===== config.mk =====
export PLATFORM = ihp-sg13g2
export DESIGN_NAME = timer_arbiter
export DESIGN_NICKNAME = d
export VERILOG_FILES = /design/src/rtl/timer_arbiter.sv
export SDC_FILE = /design/constraint.sdc
export NUM_CORES = 1
export LEC_CHECK = 0
export BUFFER_PORTS_ARGS = -buffer_cell sg13g2_buf_2
export CAP_MARGIN = 40
export CORE_MARGIN = 30
export CORE_UTILIZATION = 30
export DETAILED_ROUTE_END_ITERATION = 7
export PLACE_DENSITY = 0.6
export SYNTH_ARGS = -nofsm -noshare
export SYNTH_HDL_FRONTEND = slang
export SYNTH_SLANG_ARGS = --single-unit

===== constraint.sdc =====
create_clock -name clk -period 1.6 [get_ports clk]
set_input_delay 0.08 -clock clk [delete_from_list [all_inputs] [get_ports clk]]
set_output_delay 0.08 -clock clk [all_outputs]
set_load 0.005 [all_outputs]

===== src/rtl/timer_arbiter.sv =====
`default_nettype none
// ============================================================================
// Module      : timer_arbiter
// Description : Round-robin arbiter and sequencer for one shared down-counter.
//               Each requester asks for a timed interval of its own length.
//               The winner is granted the counter, which is loaded with that
//               requester's length and counted down. The winner then receives
//               a one-cycle done pulse.
// Ports       : clk     - clock, all logic on the rising edge
//               rst     - synchronous active-high reset
//               req_i   - per-requester level request
//               len_i   - packed lengths, requester i at [i*CNT_W +: CNT_W]
//               hold_i  - freezes the counter while counting
//               gnt_o   - registered one-hot grant
//               done_o  - registered one-cycle completion pulse
//               busy_o  - high whenever the sequencer is not idle
//               cnt_o   - current counter value
// Revision    : 1.0 - initial release
// ============================================================================
module timer_arbiter #(
    parameter int N_REQ = 4,
    parameter int CNT_W = 4
) (
    input  logic                   clk,
    input  logic                   rst,
    input  logic [N_REQ-1:0]       req_i,
    input  logic [N_REQ*CNT_W-1:0] len_i,
    input  logic                   hold_i,
    output logic [N_REQ-1:0]       gnt_o,
    output logic [N_REQ-1:0]       done_o,
    output logic                   busy_o,
    output logic [CNT_W-1:0]       cnt_o
);

    localparam int               PTR_W        = (N_REQ > 1) ? $clog2(N_REQ) : 1;
    localparam logic [N_REQ-1:0] ONE_HOT_LSB  = N_REQ'(1);
    localparam logic [PTR_W-1:0] LAST_IDX     = PTR_W'(N_REQ - 1);
    localparam logic [PTR_W:0]   N_REQ_WIDE   = (PTR_W + 1)'(N_REQ);

    typedef enum logic [1:0] {
        ST_IDLE  = 2'd0,
        ST_COUNT = 2'd1,
        ST_DONE  = 2'd2
    } state_t;

    state_t             state_q;
    logic [PTR_W-1:0]   ptr_q;
    logic [PTR_W-1:0]   idx_q;
    logic [N_REQ-1:0]   gnt_q;
    logic [N_REQ-1:0]   done_q;
    logic [CNT_W-1:0]   cnt_q;

    logic               w_found;
    logic [PTR_W:0]     w_sum;
    logic [PTR_W-1:0]   w_cand;
    logic [PTR_W-1:0]   w_winner;
    logic [CNT_W-1:0]   w_len_win;
    logic [PTR_W-1:0]   w_ptr_next;

    // Round-robin search: scan upward from ptr_q and wrap modulo N_REQ.
    // The sum is one bit wider so the wrap also works for non power-of-two
    // requester counts.
    always_comb begin
        w_found  = 1'b0;
        w_sum    = '0;
        w_cand   = '0;
        w_winner = ptr_q;
        for (int k = 0; k < N_REQ; k++) begin
            w_sum = {1'b0, ptr_q} + (PTR_W + 1)'(k);
            if (w_sum >= N_REQ_WIDE) begin
                w_sum = w_sum - N_REQ_WIDE;
            end
            w_cand = w_sum[PTR_W-1:0];
            if (!w_found && req_i[w_cand]) begin
                w_found  = 1'b1;
                w_winner = w_cand;
            end
        end
    end

    // Length mux with constant slice bounds only.
    always_comb begin
        w_len_win = '0;
        for (int k = 0; k < N_REQ; k++) begin
            if (w_winner == PTR_W'(k)) begin
                w_len_win = len_i[k*CNT_W +: CNT_W];
            end
        end
    end

    // The pointer moves to the requester just past the one last served.
    assign w_ptr_next = (idx_q == LAST_IDX) ? '0 : idx_q + PTR_W'(1);

    always_ff @(posedge clk) begin
        if (rst) begin
            state_q <= ST_IDLE;
            ptr_q   <= '0;
            idx_q   <= '0;
            gnt_q   <= '0;
            done_q  <= '0;
            cnt_q   <= '0;
        end else begin
            unique case (state_q)
                ST_IDLE: begin
                    done_q <= '0;
                    if (w_found) begin
                        state_q <= ST_COUNT;
                        idx_q   <= w_winner;
                        gnt_q   <= ONE_HOT_LSB << w_winner;
                        cnt_q   <= w_len_win;
                    end
                end
                ST_COUNT: begin
                    // Withdrawal beats both hold and reaching zero.
                    if (!req_i[idx_q]) begin
                        state_q <= ST_IDLE;
                        gnt_q   <= '0;
                        cnt_q   <= '0;
                        ptr_q   <= w_ptr_next;
                    end else if (hold_i) begin
                        cnt_q <= cnt_q;
                    end else if (cnt_q == '0) begin
                        state_q <= ST_DONE;
                        // The grant is one-hot on the winner, so it doubles as the done mask.
                        done_q  <= gnt_q;
                    end else begin
                        cnt_q <= cnt_q - CNT_W'(1);
                    end
                end
                ST_DONE: begin
                    state_q <= ST_IDLE;
                    gnt_q   <= '0;
                    done_q  <= '0;
                    ptr_q   <= w_ptr_next;
                end
                default: begin
                    state_q <= ST_IDLE;
                    gnt_q   <= '0;
                    done_q  <= '0;
                    cnt_q   <= '0;
                end
            endcase
        end
    end

    assign gnt_o  = gnt_q;
    assign done_o = done_q;
    assign busy_o = (state_q != ST_IDLE);
    assign cnt_o  = cnt_q;

endmodule
`default_nettype wire


==> impl_metrics.csv, run 1 <==
group,metric,value,unit
synth,yosysTopAreaCell,"dfrbpq_1",
power_and_ir_drop,sw_frac_of_total,0.2236,
setup_path,reg2reg_to,"cnt_o[0]$_SDFFE_PP0P_",
setup_path,r2r_cells,7,
setup_path,crit_fanout,6,
placement,place_area,2509,um^2
route,via_per_inst,5.402,
final_layout,drive_gt1_frac,0.2540,
die,dieArea,20620,um^2
sta,hold_violations,0,
final_layout,diodes,0,
sta,tightestPinTransition,0.3961,ns
setup_path,critPathCaptureType,"flop",
setup_path,crit_required,1.66,ns
setup_path,endpoint,"cnt_o[0]$_SDFFE_PP0P_",
route,vias,1021,
clock_tree,cts_resized,0,
final_layout,area_growth_syn_to_layout,23.72,%
clock_tree,ctsHoldBuffers,0,
sta,fanout_violations,0,
final_layout,multi_input_area,1121,um^2
synth,syn_inst,130,
setup_path,critPathKind,"flop to flop",
clock_tree,root_buffer,"buf_4",
sta,finalMaxSlewViolations,0,
sta,fmax,707.3,MHz
final_layout,nets,212,
route,metal4WireLength,5,um
route,drt_iter0_markers,41,
route,ant_nets,0,
clock_tree,cts_tree,"built",
global_routing,overflow,0,
sta,finalCritPeriodShare,0.8836,
die,io_pins,36,
global_routing,grt_util_all_layers,0.03119,
global_routing,grt_first_pass_wirelength,6883,um
setup_path,arrival,1.47,ns
final_layout,fillers,466,
setup_path,ff2ff_setup_slack,0.19,ns
sta,tns,0,ns
job,maxCapViolCount,0,
setup_path,timing.rr.start,"ptr_q[1]$_SDFFE_PP0P_",
clock_tree,htree_levels,2,
route,wl_metal3,1882,um
route,drt_pass1_iterations,4,
power_and_ir_drop,combPwrFrac,0.228,
synth,synth-main-ff-cell,"dfrbpq_1",
placement,gp_congestion,0.5040,
global_routing,antenna_found_initial,0,
sta,max-slew-margin-rel,0.8420,
final_layout,final_core_util,0.3755,
route,routed_wl,4500,um
synth,syn_area,2096,um^2
power_and_ir_drop,p_leak,276.7,nW
sta,rsz0062_at_grt,"false",
synth,synth_top_area_share,0.4208,
setup_path,cp-start-kind,"flop",
placement,dp_cells,182,
die,fp-row-count,22,
synth,syn_area_per_cell,16.12,um^2
placement,place_ws,0.1862,ns
power_and_ir_drop,intPower,0.9230,mW
global_routing,grt_pass1_vias,1074,
final_layout,regArea,881.8,um^2
sta,fin_ws,0.1862,ns
synth,synth_seq_cells,18,
route,wl_metal2,2611,um
clock_tree,postCtsSetupBuffers,0,
placement,dp_hpwl,3757,um
die,die_w,143.6,um
clock_tree,clock-sinks,18,
synth,synth.distinct_cells,28,
die,floorplan.initialDensity,0.3035,
final_layout,finalInstanceArea,2593,um^2
synth,ys_seq_area_frac,0.4208,
power_and_ir_drop,clockPowerShare,0.187,
clock_tree,clockBufferDepth,2,
clock_tree,cts_inserted_buffers,5,
power_and_ir_drop,ir_drop,3386,uV
final_layout,fin_cells,189,
clock_tree,insertion_delay,0.19,ns
die,taps,0,
synth,yosysWarnings,1,
die,coreArea,6906,um^2
power_and_ir_drop,p_seq_frac,0.585,
setup_path,cp-startpoint,"ptr_q[1]$_SDFFE_PP0P_",
clock_tree,path_clk_slew,0.04,ns
hold_path,hold_path.class,"input port to flop",
synth,netlist_top_cells_area,"dfrbpq_1 42%, mux2_1 8.7%, nor2_1 6.2%",
power_and_ir_drop,p_switching,0.2659,mW
route,wl_per_cell,23.81,um
sta,fin_skew,0.006042,ns
sta,setup_violations,0,
power_and_ir_drop,p_per_area,458.7,nW/um^2
die,die_y,143.6,um
placement,port_buffers,35,
sta,min_period,1.414,ns
route,drc_errors,0,
global_routing,grt_max_degree,9,
outcome,outcome,"finished clean",
==> cell type report <==
| type | instances | share of cell area |
|---|---|---|
| clock inverter | 2 | 0.004199 |
| inverter | 5 | 0.01050 |
| multi-input combinational | 102 | 0.4325 |
| timing repair buffer | 39 | 0.1344 |
| tie | 18 | 0.05038 |
| clock buffer | 5 | 0.02799 |
| sequential | 18 | 0.3401 |
==> through the flow <==
stage / total power, mW / hold slack, ns
2_1_floorplan: 0.8933 / 0.1383
6_report: 1.189 / 0.09391
3_5_place_dp: 0.9775 / 0.2814
3_3_place_gp: 0.9777 / 0.2785
4_1_cts: 1.200 / 0.08832
5_1_grt: 1.249 / 0.09433
==> cell usage in the layout, fill, tap and decap left out, drive strengths merged <==
master  instances
dfrbpq         18
a21oi           5
tiehi          18
a221oi          5
nor3            8
nand2           7
and2            9
or3             1
mux2           10
nand3b          1
nor2           19
mux4            2
inv             7
buf            44
nand2b         10
o21ai          10
xnor2           1
nor2b           7
nor4            3
a22oi           3
or2             1
==> cells in the mapped netlist (2+ instances only) <==
cell      number
dfrbpq_1      18
nor2_1        18
buf_4          3
a221oi_1       5
nand2_1        7
mux4_1         2
a22oi_1        3
a21oi_1        5
nor3_1         7
and2_1         8
inv_1          5
mux2_1        10
nor4_2         2
nand2b_1       9
o21ai_1       10
nor2b_1        6
==> flip-flops by register name, indices dropped and copies added, names as in the netlist <==
signal   cells
cnt_o        4
done_o       4
gnt_o        4
idx_q        2
ptr_q        2
state_q      2
==> worst max-delay path, stage by stage, from the launching register on <==
cell	delay [ns]
dfrbpq_1	0.24
or3_1	0.12
o21ai_1	0.05
o21ai_1	0.27
buf_2	0.21
mux2_1	0.18
a22oi_1	0.12
a221oi_1	0.10
==> metal layers <==
metal | vias to the layer above | part of all wire | GRT usage
Metal4 | 0 | 0.0011 | 0
Metal2 | 451 | 0.58 | 0.08375
Metal1 | 566 | - | -
Metal5 | - | 0 | 0
Metal3 | 4 | 0.42 | 0.04554
==> power by group through the flow <==
| stage | registers, mW | logic (mW) | clock network [mW] |
|---|---|---|---|
| 6_report | 0.696 | 0.271 | 0.222 |
| 5_1_grt | 0.700 | 0.304 | 0.246 |
| 4_1_cts | 0.697 | 0.275 | 0.229 |
| 3_5_place_dp | 0.704 | 0.274 | 0 |
| 3_3_place_gp | 0.703 | 0.275 | 0 |
| 2_1_floorplan | 0.696 | 0.197 | 0 |
==> cell families after synthesis <==
group | after synthesis | share of synthesized area
AND/OR/NAND/NOR | 66 | 0.2901
buffers and inverters | 9 | 0.04069
flip-flops | 18 | 0.4208
multiplexers | 12 | 0.1230
AO/OA/AOI/OAI | 23 | 0.1151
other | 1 | 0.003463
XOR/XNOR | 1 | 0.006927
==> how the worst min path moves through the flow <==
stage / to / slack, ns / from / cells after the start
2_1_floorplan: state_q[1]$_SDFFE_PP0P_ / 0.14 / rst / 1
3_3_place_gp: idx_q[1]$_SDFFE_PP0P_ / 0.28 / rst / 2
3_5_place_dp: idx_q[1]$_SDFFE_PP0P_ / 0.28 / rst / 2
4_1_cts: idx_q[1]$_SDFFE_PP0P_ / 0.09 / rst / 2
5_1_grt: idx_q[1]$_SDFFE_PP0P_ / 0.09 / rst / 2
6_report: idx_q[1]$_SDFFE_PP0P_ / 0.09 / rst / 2
(Power assumes the default switching activity.)
==> inputs of run 2 (changes only) <==
--- a/config.mk
+++ b/config.mk
@@ -5,10 +5,11 @@
 export SDC_FILE = /design/constraint.sdc
 export NUM_CORES = 1
 export LEC_CHECK = 0
-export BUFFER_PORTS_ARGS = -buffer_cell sg13g2_buf_2
+export BUFFER_PORTS_ARGS = -buffer_cell sg13g2_buf_1
 export CAP_MARGIN = 40
 export CORE_MARGIN = 30
 export CORE_UTILIZATION = 30
+export CTS_CLUSTER_SIZE = 8
 export DETAILED_ROUTE_END_ITERATION = 7
 export PLACE_DENSITY = 0.6
 export SYNTH_ARGS = -nofsm -noshare
==> run 2 against run 1 <==
  * Wire length up 3.2%
  * Largest cell class unchanged
  * Critical endpoint is now cnt_o[2]$_SDFFE_PP0P_
  * Core utilization down 0.74 points
  * Power down 0.36%
  * Register-to-register slack better by 0.08 ns
==> impl_metrics.csv, run 2 (synthesis gave the netlist of run 1 again) <==
group,metric,value,unit
sta,fin_skew,0.001523,ns
placement,gp_congestion,0.5061,
clock_tree,clockBufferDepth,2,
sta,fin_ws,0.2647,ns
sta,setup_violations,0,
global_routing,grt_pass1_vias,1100,
sta,tns,0,ns
power_and_ir_drop,sw_frac_of_total,0.2301,
sta,holdWs,0.07701,ns
placement,port_buffers,35,
final_layout,drive_gt1_frac,0.06283,
final_layout,final_common_cell,"buf_1",
setup_path,crit_path_top_delay_cell,"a221oi_1",
power_and_ir_drop,p_leak,279.4,nW
final_layout,area_growth_syn_to_layout,21.30,%
clock_tree,ctsHoldBuffers,0,
global_routing,antenna_found_initial,0,
clock_tree,postCtsSetupBuffers,0,
final_layout,nets,214,
global_routing,grt_first_pass_wirelength,7430,um
die,taps,0,
die,coreArea,6906,um^2
power_and_ir_drop,ir_drop,2752,uV
job,maxCapViolCount,0,
outcome,outcome,"finished clean",
clock_tree,clock-sinks,18,
sta,tightestPinTransition,0.2945,ns
clock_tree,cts_inserted_buffers,5,
power_and_ir_drop,combPwrFrac,0.220,
route,wl_per_cell,24.31,um
power_and_ir_drop,p_switching,0.2726,mW
setup_path,cp_common_cell,"a221oi_1",
route,drt_iter0_markers,52,
power_and_ir_drop,p_seq_frac,0.588,
final_layout,fin_cells,191,
route,drc_errors,0,
sta,fanout_violations,0,
clock_tree,cts_tree,"built",
hold_path,hold_path.class,"input port to flop",
setup_path,crit_required,1.65,ns
die,die_w,143.6,um
route,via_per_inst,5.524,
die,dieArea,20620,um^2
sta,rsz0062_at_grt,"false",
setup_path,cpPeakStageDelay,0.27,ns
global_routing,grt_util_all_layers,0.03293,
route,vias,1055,
placement,place_ws,0.1886,ns
route,drt_pass1_iterations,4,
sta,hold_violations,0,
power_and_ir_drop,clockPowerShare,0.191,
clock_tree,insertion_delay,0.19,ns
global_routing,grt_max_degree,8,
setup_path,arrival,1.39,ns
sta,fmax,748.9,MHz
die,floorplan.initialDensity,0.3035,
sta,min_period,1.335,ns
setup_path,crit_fanout,7,
route,routed_wl,4643,um
final_layout,final_cell_mix,"41 x buf_1, 18 x nor2_1, 18 x dfrbpq_1, 18 x tiehi",
setup_path,cp-start-kind,"flop",
die,die_y,143.6,um
setup_path,cpLargestDelayFamily,"simple AND/OR/NAND/NOR gates",
setup_path,critPathCaptureType,"flop",
final_layout,diodes,0,
sta,finalCritPeriodShare,0.8346,
setup_path,critPathKind,"flop to flop",
clock_tree,cts_resized,0,
route,ant_nets,0,
die,fp-row-count,22,
global_routing,overflow,0,
clock_tree,path_clk_slew,0.04,ns
clock_tree,htree_levels,2,
die,io_pins,36,
setup_path,worst-path-buf-inv,1,
clock_tree,root_buffer,"buf_4",
final_layout,finalInstanceArea,2542,um^2
sta,max-slew-margin-rel,0.8826,
placement,place_area,2459,um^2
power_and_ir_drop,intPower,0.9120,mW
setup_path,worstPathCellList,"nor2b_2, nand2b_1, a221oi_1, buf_1, and2_2, a221oi_1, nor3_1",
placement,dp_hpwl,3801,um
power_and_ir_drop,p_per_area,466.1,nW/um^2
placement,dp_cells,184,
sta,finalMaxSlewViolations,0,
## run 2: cell count changes in the layout (fill, tap and decap cells not counted), sizes merged
cell,delta
buf,+2
## run 2: final cells by class
class / instances / area (um^2)
tie: 18 / 130.6
inverter: 5 / 27.22
fill: 461 / 4364
clock buffer: 5 / 72.58
clock inverter: 2 / 10.89
timing repair buffer: 41 / 297.6
multi-input combinational: 102 / 1121
sequential: 18 / 881.8
## run 2: layer usage
metal   vias to the layer above  global-route usage  wire length, um
Metal1                      576                   -                -
Metal2                      472             0.08921             2739
Metal3                        5             0.04747             1871
Metal4                        2                   0                5
Metal5                        -                   0               26
## run 2: through the flow
| step | util | power [mW] |
|---|---|---|
| 2_1_floorplan | - | 0.8933 |
| 3_3_place_gp | 0.3560 | 0.9669 |
| 3_5_place_dp | 0.3560 | 0.9666 |
| 4_1_cts | 0.3681 | 1.200 |
| 5_1_grt | 0.3681 | 1.253 |
| 6_report | 0.3681 | 1.185 |
## run 2: worst reg2reg max path, stage by stage (launching register included)
cell and delay, ns:
dfrbpq_1 0.23, nor2b_2 0.05, nand2b_1 0.09, a221oi_1 0.27
buf_1 0.21, and2_2 0.15, a221oi_1 0.09, nor3_1 0.12
## run 2: path summary, 6_finish.rpt
check	startpoint	to	slack, ns	cells after the start
worst max-delay path	ptr_q[0]$_SDFFE_PP0P_	cnt_o[2]$_SDFFE_PP0P_	0.26	7
worst min-delay path	rst	cnt_o[0]$_SDFFE_PP0P_	0.08	2
worst max register to register	ptr_q[0]$_SDFFE_PP0P_	cnt_o[2]$_SDFFE_PP0P_	0.26	7
worst min register to register	gnt_o[2]$_SDFFE_PP0P_	gnt_o[2]$_SDFFE_PP0P_	0.32	2
## run 2: power by group through the flow
stage / registers [mW] / logic (mW) / clock network (mW)
4_1_cts: 0.697 / 0.264 / 0.239
6_report: 0.697 / 0.261 / 0.227
3_5_place_dp: 0.705 / 0.262 / 0
3_3_place_gp: 0.705 / 0.262 / 0
5_1_grt: 0.700 / 0.295 / 0.257
2_1_floorplan: 0.696 / 0.197 / 0
==> inputs of run 3 (changes only) <==
--- a/config.mk
+++ b/config.mk
@@ -11,7 +11,7 @@
 export CORE_UTILIZATION = 30
 export CTS_CLUSTER_SIZE = 8
 export DETAILED_ROUTE_END_ITERATION = 7
-export PLACE_DENSITY = 0.6
+export PLACE_DENSITY = 0.62
 export SYNTH_ARGS = -nofsm -noshare
 export SYNTH_HDL_FRONTEND = slang
 export SYNTH_SLANG_ARGS = --single-unit
==> constraint.sdc (replaced) <==
create_clock -name clk -period 1.2 [get_ports clk]
set_input_delay 0.06 -clock clk [delete_from_list [all_inputs] [get_ports clk]]
set_output_delay 0.06 -clock clk [all_outputs]
set_load 0.005 [all_outputs]
==> run 3 against run 2 <==
  * Core utilization up 2.2 points
  * Cell area increased by 6.1%
  * Critical path type unchanged
  * First-iteration DRC count decreased by 9.6%
  * Via count is 0.47% lower
  * Critical path depth fell by 1
  * Largest power group unchanged
  * Combinational power up 52%
  * Final cell count increased by 7.3%
  * Wire length rose by 1.9%
  * Clock skew up 0.0014 ns
  * Maximum frequency rose by 19%
  * Flip-flop and latch count did not move
  * Power grew 37%
  * Largest cell class unchanged
==> impl_metrics.csv, run 3 (synthesis gave the netlist of run 1 again) <==
group,metric,value,unit
clock_tree,clock-sinks,18,
route,vias,1050,
setup_path,crit_required,1.27,ns
power_and_ir_drop,p_switching,0.3671,mW
power_and_ir_drop,p_seq_frac,0.573,
sta,min_period,1.122,ns
clock_tree,htree_levels,2,
hold_path,hold_path.class,"input port to flop",
final_layout,area_growth_syn_to_layout,28.66,%
global_routing,grt_util_all_layers,0.03238,
hold_path,whs_endpoint,"cnt_o[1]$_SDFFE_PP0P_",
setup_path,arrival,1.19,ns
clock_tree,insertion_delay,0.18,ns
die,dieArea,20620,um^2
power_and_ir_drop,p_per_area,602.0,nW/um^2
clock_tree,ctsHoldBuffers,0,
hold_path,min_from,"rst",
route,drt_pass1_iterations,4,
hold_path,hold_path_depth,2,
sta,tns,0,ns
die,die_w,143.6,um
setup_path,r2r_cells,6,
die,taps,0,
power_and_ir_drop,clockPowerShare,0.183,
die,fp-row-count,22,
power_and_ir_drop,sw_frac_of_total,0.2262,
sta,fin_skew,0.002908,ns
power_and_ir_drop,ir_drop,3582,uV
clock_tree,root_buffer,"buf_4",
global_routing,grt_busiest_layer,"Metal2",
setup_path,reg2reg_to,"cnt_o[1]$_SDFFE_PP0P_",
route,routed_wl,4729,um
placement,place_ws,0.02322,ns
global_routing,grt_first_pass_wirelength,7092,um
sta,fmax,891.1,MHz
clock_tree,clockBufferDepth,2,
die,coreArea,6906,um^2
power_and_ir_drop,p_leak,270.9,nW
placement,port_buffers,35,
die,die_y,143.6,um
setup_path,critPathKind,"flop to flop",
route,via_per_inst,5.122,
final_layout,drive_gt1_frac,0.1073,
route,drt_iter0_markers,47,
setup_path,ff2ff_setup_slack,0.08,ns
final_layout,final_common_cell,"buf_1",
final_layout,fillers,459,
outcome,outcome,"finished clean",
sta,finalCritPeriodShare,0.9352,
route,wl_per_cell,23.07,um
global_routing,antenna_found_initial,0,
sta,tightestPinTransition,0.1874,ns
clock_tree,cts_tree,"built",
sta,finalMaxSlewViolations,0,
setup_path,cp-start-kind,"flop",
placement,dp_hpwl,3851,um
power_and_ir_drop,intPower,1.256,mW
setup_path,critPathCaptureType,"flop",
setup_path,cp-startpoint,"ptr_q[0]$_SDFFE_PP0P_",
global_routing,use_metal2,0.08898,
final_layout,diodes,0,
sta,rsz0062_at_grt,"true",
setup_path,crit_fanout,4,
sta,max-slew-margin-rel,0.9252,
global_routing,grtUsagemetal3,0.04572,
die,floorplan.initialDensity,0.3035,
sta,fin_ws,0.07778,ns
placement,gp_congestion,0.4879,
global_routing,grt_max_degree,9,
final_layout,final_cell_mix,"49 x buf_1, 18 x tiehi, 17 x nor2_1",
final_layout,nets,228,
sta,setup_violations,0,
sta,hold_violations,0,
sta,fanout_violations,0,
global_routing,overflow,0,
route,ant_nets,0,
setup_path,timing.rr.start,"ptr_q[0]$_SDFFE_PP0P_",
global_routing,grt_pass1_vias,1090,
clock_tree,path_clk_slew,0.04,ns
die,io_pins,36,
job,maxCapViolCount,0,
clock_tree,cts_inserted_buffers,5,
global_routing,grt_use_metal4,0,
route,drc_errors,0,
power_and_ir_drop,combPwrFrac,0.244,
-- run 3: cell types whose count changed in the layout (fill, tap and decap cells not counted), sizes merged --
cell | previous run | this run
buf | 46 | 60
-- run 3: cell type report --
cell class | instances | area, um^2 | area share
Sequential cell | 18 | 885.4 | 0.3284
Tie cell | 18 | 130.6 | 0.04845
Clock inverter | 2 | 10.89 | 0.004038
Multi-Input combinational cell | 102 | 1130 | 0.4192
Clock buffer | 5 | 72.58 | 0.02692
Inverter | 5 | 27.22 | 0.01009
Timing Repair Buffer | 55 | 439.1 | 0.1629
-- run 3: worst max path at each step --
stage	to
floorplan	cnt_o[1]$_SDFFE_PP0P_
global placement	cnt_o[1]$_SDFFE_PP0P_
detailed placement	cnt_o[1]$_SDFFE_PP0P_
CTS	cnt_o[0]$_SDFFE_PP0P_
global route	cnt_o[0]$_SDFFE_PP0P_
finish	cnt_o[1]$_SDFFE_PP0P_
-- run 3: stage by stage --
stage	std cells	util	hold slack [ns]	power (mW)	instance area, um^2
2_1_floorplan	147	-	0.1183	1.191	2219
6_report	205	0.3904	0.1222	1.623	2696
3_5_place_dp	194	0.3697	0.3034	1.313	2553
5_1_grt	205	0.3904	0.1374	1.720	2696
4_1_cts	201	0.3818	0.1169	1.619	2636
3_3_place_gp	194	0.3697	0.3019	1.314	2553
-- run 3: worst max-delay path: stages (launching register included) --
cell and delay (ns):
dfrbpq_2 0.21, nand3b_1 0.09, a221oi_1 0.16, buf_2 0.14
mux4_1 0.23, a221oi_1 0.13, nor2_1 0.05
-- run 3: metal layers --
| metal | wire (um) | up-vias |
|---|---|---|
| Metal1 | - | 604 |
| Metal2 | 2897 | 438 |
| Metal5 | 0 | - |
| Metal4 | 25 | 0 |
| Metal3 | 1806 | 8 |
-- run 3: power by group through the flow --
stage	clock network [mW]	registers, mW	logic, mW
final	0.297	0.930	0.397
after detailed placement	0	0.937	0.376
after floorplan	0	0.928	0.263
after CTS	0.314	0.927	0.378
after global placement	0	0.937	0.377
after global routing	0.340	0.935	0.446
-- run 3: what timing repair did --
action                     CTS  global route
hold endpoints to repair     0             0
setup buffers                0             4
resized for setup            0             6
setup endpoints to repair    0             4
